## src/rtl/bus_arbiter.sv

```systemverilog
// Round-robin data-bus arbiter: grants one of NUM_MST masters with a bounded hold
// time and muxes the owner's address, write data and strobes onto the slave bus.
module bus_arbiter #(
  parameter int NUM_MST  = 2,
  parameter int MAX_HOLD = 8
) (
  input  logic                   clk,
  input  logic                   rst,
  input  logic [NUM_MST-1:0]     mst_req,
  output logic [NUM_MST-1:0]     mst_grant,
  input  logic [NUM_MST-1:0]     mst_wr,
  input  logic [NUM_MST-1:0]     mst_rd,
  input  logic [8*NUM_MST-1:0]   mst_addr,
  input  logic [8*NUM_MST-1:0]   mst_wr_data,
  output logic [7:0]             mst_rd_data,
  output logic                   slv_wr,
  output logic                   slv_rd,
  output logic [7:0]             slv_addr,
  output logic [7:0]             slv_wr_data,
  input  logic [7:0]             slv_rd_data,
  output logic [1:0]             owner_id,
  output logic                   busy
);

  localparam logic [3:0] HOLD_LAST = 4'(MAX_HOLD - 1);
  localparam logic [1:0] LAST_RST  = 2'(NUM_MST - 1);

  logic       busy_q, busy_d;
  logic [1:0] owner_q, owner_d;
  logic [1:0] last_q, last_d;
  logic [3:0] hold_q, hold_d;

  logic       owner_req, owner_wr, owner_rd;
  logic [7:0] owner_addr, owner_wdata;
  logic [2:0] pick_all, pick_oth;

  // Returns {found, index}; scanning starts after `last` so the previous winner is seen last.
  function automatic logic [2:0] rr_pick(input logic [NUM_MST-1:0] req,
                                         input logic [1:0]         last,
                                         input logic               excl_en,
                                         input logic [1:0]         excl);
    logic       found;
    logic [1:0] idx;
    logic [1:0] cand;
    found = 1'b0;
    idx   = 2'd0;
    for (int k = 1; k <= NUM_MST; k++) begin
      cand = 2'((int'(last) + k) % NUM_MST);
      for (int i = 0; i < NUM_MST; i++) begin
        if (!found && (2'(i) == cand) && req[i] && !(excl_en && (2'(i) == excl))) begin
          found = 1'b1;
          idx   = 2'(i);
        end
      end
    end
    return {found, idx};
  endfunction

  always_comb begin
    owner_req   = 1'b0;
    owner_wr    = 1'b0;
    owner_rd    = 1'b0;
    owner_addr  = 8'h00;
    owner_wdata = 8'h00;
    mst_grant   = '0;
    for (int i = 0; i < NUM_MST; i++) begin
      if (owner_q == 2'(i)) begin
        owner_req   = mst_req[i];
        owner_wr    = mst_wr[i];
        owner_rd    = mst_rd[i];
        owner_addr  = mst_addr[8*i +: 8];
        owner_wdata = mst_wr_data[8*i +: 8];
      end
      mst_grant[i] = busy_q && (owner_q == 2'(i)) && mst_req[i];
    end
  end

  assign slv_wr      = busy_q & owner_req & owner_wr;
  assign slv_rd      = busy_q & owner_req & owner_rd;
  assign slv_addr    = busy_q ? owner_addr  : 8'h00;
  assign slv_wr_data = busy_q ? owner_wdata : 8'h00;
  assign mst_rd_data = slv_rd_data;
  assign owner_id    = owner_q;
  assign busy        = busy_q;

  always_comb begin
    busy_d   = busy_q;
    owner_d  = owner_q;
    last_d   = last_q;
    hold_d   = hold_q;
    pick_all = rr_pick(mst_req, last_q, 1'b0, 2'd0);
    pick_oth = rr_pick(mst_req, last_q, 1'b1, owner_q);
    if (!busy_q) begin
      if (pick_all[2]) begin
        busy_d  = 1'b1;
        owner_d = pick_all[1:0];
        last_d  = pick_all[1:0];
        hold_d  = 4'd0;
      end
    end else if (!owner_req) begin
      // Owner released: hand straight to the next requester, or go idle.
      if (pick_all[2]) begin
        owner_d = pick_all[1:0];
        last_d  = pick_all[1:0];
        hold_d  = 4'd0;
      end else begin
        busy_d = 1'b0;
      end
    end else if ((hold_q == HOLD_LAST) && pick_oth[2]) begin
      owner_d = pick_oth[1:0];
      last_d  = pick_oth[1:0];
      hold_d  = 4'd0;
    end else if (hold_q != HOLD_LAST) begin
      hold_d = hold_q + 4'd1;
    end
  end

  always_ff @(posedge clk) begin
    if (rst) begin
      busy_q  <= 1'b0;
      owner_q <= 2'd0;
      last_q  <= LAST_RST;
      hold_q  <= 4'd0;
    end else begin
      busy_q  <= busy_d;
      owner_q <= owner_d;
      last_q  <= last_d;
      hold_q  <= hold_d;
    end
  end

endmodule

```

## config.mk

```make
export PLATFORM = asap7
export DESIGN_NAME = bus_arbiter
export DESIGN_NICKNAME = d
export VERILOG_FILES = /design/src/rtl/bus_arbiter.sv
export SDC_FILE = /design/constraint.sdc
export NUM_CORES = 1
export LEC_CHECK = 0
export CAP_MARGIN = 20
export CORE_UTILIZATION = 38
export CORNER = TC
export CTS_CLUSTER_DIAMETER = 10
export DETAILED_ROUTE_END_ITERATION = 8
export DONT_BUFFER_PORTS = 1
export PLACE_DENSITY_LB_ADDON = 0.1
export SKIP_CTS_REPAIR_TIMING = 1
export SYNTH_ARGS = -nofsm -noshare
export SYNTH_HDL_FRONTEND = slang
export SYNTH_SLANG_ARGS = --single-unit
```

## constraint.sdc

```tcl
# times in ps, capacitances in fF
create_clock -name clk -period 273 [get_ports clk]
set_input_delay 54.6 -clock clk [delete_from_list [all_inputs] [get_ports clk]]
set_output_delay 54.6 -clock clk [all_outputs]
set_load 2 [all_outputs]
```

# Yosys cells after proc, flatten, opt, wreduce, memory -nomap -nowiden
# Index checks and enable logic that the tools add are counted.
# word_totals
ff_bits,9
out_inout_bits,31
wordCells,94
# op_classes
addsub,3
n_eq_ne,8
mux,41
bitwise,5
n_reduce_logical,33
# ops
operator,n
8-bit 2-to-1 mux,6
1-bit logical AND,22
2-bit 2-to-1 mux,11
4-bit 2-to-1 mux,5
1-bit 2-to-1 mux,19
1-bit logical NOT,8
"1-bit by 2-bit == test with 1-bit output, first input constant",3
2-bit logical NOT,3
"4-bit by 1-bit adder with 4-bit output, second input constant",1
"4-bit by 3-bit == test with 1-bit output, second input constant",1
"4-bit by 2-bit inequality test with 1-bit output, second input constant",1
"4-bit by 3-bit inequality test with 1-bit output, second input constant",1
1-bit AND,3
"3-bit by 2-bit inequality test with 1-bit output, second input constant",1
"1-bit adder, second input constant",2
"1-bit AND, first input constant",2
"2-bit by 1-bit == test with 1-bit output, second input constant",1

# Longest topological paths before layout
# logic_depth
ltp_word,25
depth_mapped,7
ltp_nobuf,6

# Least setup slack after synthesis
# OpenSTA, ideal clock, no wires.
# synth_path
kind,flip-flop to output port
from,register owner_q[0] (netlist: owner_id[0])
to,output slv_addr[5]
t_arrival_ps,198.8
setup_slack_ps,19.6
stages_incl_launch_ff,5
path_buffers,1
cell_sequence,DFFHQNx1 INVx3 AND3x1 BUFx2 AO22x1
# synth_between
elab_chain_cells,4
# synth_lines
element,line_no,rtl
from (decl),29,"logic [1:0] owner_q, owner_d;"
from (signal assigned),126,owner_q <= owner_d;
2-bit logical NOT,67,if (owner_q == 2'(i)) begin
8-bit 2-to-1 mux,67,
8-bit 2-to-1 mux (*),67,
8-bit 2-to-1 mux (*),80,assign slv_addr = busy_q ? owner_addr : 8'h00;
to (decl),18,"output logic [7:0] slv_addr,"
# Mark *: on every way between the ends. The rest lies on a longest branch, timed or not.

# Worst setup path after layout
# layout_path
from,register owner_q[0] (netlist: owner_id[0])
to,output slv_wr
# layout_between
elab_chain_cells,5
# layout_lines
element,line_no,rtl
2-bit logical NOT,67,
1-bit 2-to-1 mux (2 in series),67,
1-bit AND,78,assign slv_wr = busy_q & owner_req & owner_wr;
1-bit AND (*),78,
to (decl),16,"output logic slv_wr,"
# Marked as above.

==> impl_metrics.tcl <==
set metrics [dict create \
    status "completed" \
    syn_area_per_cell_sq_um 0.115 \
    rows 19 \
    start_kind "register" \
    internal_power_w 0.0000637 \
    yosys.area.top_type "DFFHQNx1" \
    dr_total_vias 920 \
    required_ps 218 \
    synth.area.top_cells "DFFHQNx1 21%, AO22x1 19%, AND2x2 7.8%, BUFx2 6.5%, OA21x2 5.5%" \
    n_fill_cell 155 \
    cts.htree.levels 1 \
    p_sw_w 0.0000308 \
    r2r-end "hold_q[1]" \
    relSlewSlack_pct 82.3 \
    worst-path-buf-inv 1 \
    core_sq_um 27.7 \
    end_kind "output pin" \
    finalWeightedCongestion 0.471 \
    initial_core_util_pct 40.4 \
    min_path_type "in2reg" \
    grt_pass1_vias 871 \
    ios 79 \
    worstSetupEndpoint "slv_wr" \
    slew_violations 0 \
    switching_share_pct 32.6 \
    yosys_most_used_dff "DFFHQNx1" \
    p_seq_share_pct 40.5 \
    drt_wl_total_um 249 \
    fin_skew_ps 2.27 \
    cts_buffer_depth 2 \
    postSynthCellCount 97 \
    critPathSlowestCell "DFFHQNx1" \
    power-per-cell-area_mw_per_mm2 7900 \
    die_area_sq_um 55.2 \
    clk_pin_slew_worst_paths_ps 16 \
    dp.cells 126 \
    finalCritPeriodShare_pct 95.3 \
    timing.setup.tns_ps 0 \
    tightest_slew_ps 56.6 \
    clk_latency_ps 38 \
    async_flop_share_pct 0 \
    worstPathArrival_ps 205 \
    fin_crit_ps 260 \
    grt_setup_unrepaired "no" \
    yosys_warnings 1 \
    synth_common_cells "16 x AO22x1, 10 x AND2x2, 10 x BUFx2" \
    combPwrFrac_pct 35.6 \
    leakage_nw 9.04 \
    grt_util_all_layers_pct 5.45 \
    antenna_cells 0 \
    crit_path_cell_trace "BUFx3 -> AND2x2 -> AO21x2 -> AND3x1" \
    grt_overflow 0 \
    area_delta_synth_final_pct 6.78 \
    syn_area_sq_um 11.2 \
    cts_sinks 8 \
    r2r-start "owner_id[0]" \
    ys_seq_area_share_pct 20.8 \
    wl_per_cell_um 1.92 \
    cp_top_family "flip-flops" \
    fp.dieW_um 7.43 \
    synth.net_count 145 \
    slowest_delay_ps 64 \
    setup_violations 0 \
    power_frac_clock_pct 23.9 \
    rr_worst_depth 8 \
    synth_cell_types 27 \
    cp_max_fo 5 \
    drc 0 \
    dp_hpwl_um 219 \
    port_buffers 0 \
    drtAntennaViolNets 0 \
    grt_max_degree 18 \
    crit_start "owner_id[0]" \
    dr.pass1.iters 1 \
    layout.nets 142 \
    synth.top_cell.area_share_pct 20.8 \
    via_per_inst 7.08 \
    finalHoldViolations 0 \
    cts-root-buf "BUFx2" \
    grt_first_pass_wirelength_um 396 \
    synth_seq_cells 8 \
    max_freq_mhz 3840 \
    r2r_setup_slack_ps 22 \
    vdd_ir_drop_max_uv 3420 \
    drive_gt1_share_pct 40.2 \
    yosysMostFrequentCell "AO22x1" \
    layout.cells.non_filler 130 \
    crit_cells 4 \
    crit_type "reg2out" \
    drtIter0Drc 0 \
    fp.dieH_um 7.43 \
    cap_violations 0 \
    holdWs_ps 21.8 \
    cts_buffers 3 \
    cts_tree "done" \
]
-- flip-flops by register name, indices dropped and copies added (netlist names) --
signal and flops:
last_q 1, hold_q 4, owner_id 2, busy 1
-- final cells by class --
| class | instances | area (sq um) | area share, % |
|---|---|---|---|
| multi-input combinational | 70 | 7.63 | 63.8 |
| sequential | 8 | 2.33 | 19.5 |
| tap | 38 | 1.11 | 9.27 |
| inverter | 8 | 0.408 | 3.41 |
| timing repair buffer | 3 | 0.262 | 2.20 |
| clock buffer | 3 | 0.219 | 1.83 |
-- power by group through the flow --
stage               Sequential [W]  Combinational [W]   Clock, W
floorplan                0.0000395          0.0000334          0
global placement         0.0000392          0.0000329          0
detailed placement       0.0000393          0.0000329          0
CTS                      0.0000382          0.0000330  0.0000232
global route             0.0000383          0.0000353  0.0000244
finish                   0.0000382          0.0000336  0.0000226
-- layout by cell type (no fill, tap or decap) --
master	Yosys	routed
AND2x2	10	10
AND2x4	1	1
AND3x1	6	3
AND3x2	1	4
AND4x1	1	1
AO211x2	1	1
AO21x1	5	5
AO21x2	1	1
AO22x1	16	16
AO32x1	1	1
AOI21x1	3	3
BUFx2	10	3
BUFx3	0	3
DFFHQNx1	8	8
INVx1	5	5
INVx2	2	2
INVx3	1	1
NAND2x1	2	2
NAND2x2	1	1
NOR2x1	2	2
NOR3x1	1	1
OA21x2	6	6
OA22x2	1	1
OAI21x1	2	2
OAI22x1	1	1
OR2x2	3	3
OR3x1	5	5
-- routing by layer --
metal	GRT usage [%]	up-vias	wire length [um]	part of all wire [%]
M4	3.19	39	42	17
M2	11.2	447	82	33
M3	8.35	97	91	37
M1	-	335	-	-
M7	0	-	0	0
M6	0.228	0	0	0
M5	4.51	2	33	13
-- cell families after synthesis --
family	Yosys count	synth area share, %
AO/OA/AOI/OAI	37	40.0
AND/OR/NAND/NOR	33	27.7
buffers and inverters	19	11.5
flip-flops	8	20.8
-- worst min path at each step --
stage                         start  depth (start not counted)  slack (ps)   endpoint
final                           rst                          2          22  hold_q[3]
after global placement          rst                          2          64  hold_q[3]
after floorplan           hold_q[3]                          2          62  hold_q[3]
after global routing            rst                          2          20  hold_q[3]
after detailed placement        rst                          2          64  hold_q[3]
after CTS                       rst                          2          21  hold_q[3]
-- per-stage QoR --
step                      worst slack [ps]  utilization (%)   power, W  cell area [sq um]
final                                 12.9             43.2  0.0000944               12.0
after floorplan                       19.6                -  0.0000728               11.2
after detailed placement              31.9             41.9  0.0000722               11.6
after global routing                  2.08             43.2  0.0000980               12.0
after global placement                35.4             41.9  0.0000721               11.6
after CTS                            -4.81             42.7  0.0000943               11.8
-- worst reg2reg max path, stage by stage, from the launching register on --
cell	delay, ps
DFFHQNx1	65
BUFx3	29
AND2x2	22
AO21x2	19
BUFx3	21
AND2x2	27
OAI21x1	12
OR3x1	32
AOI21x1	12
No activity file was read; power rests on OpenSTA's default activity.
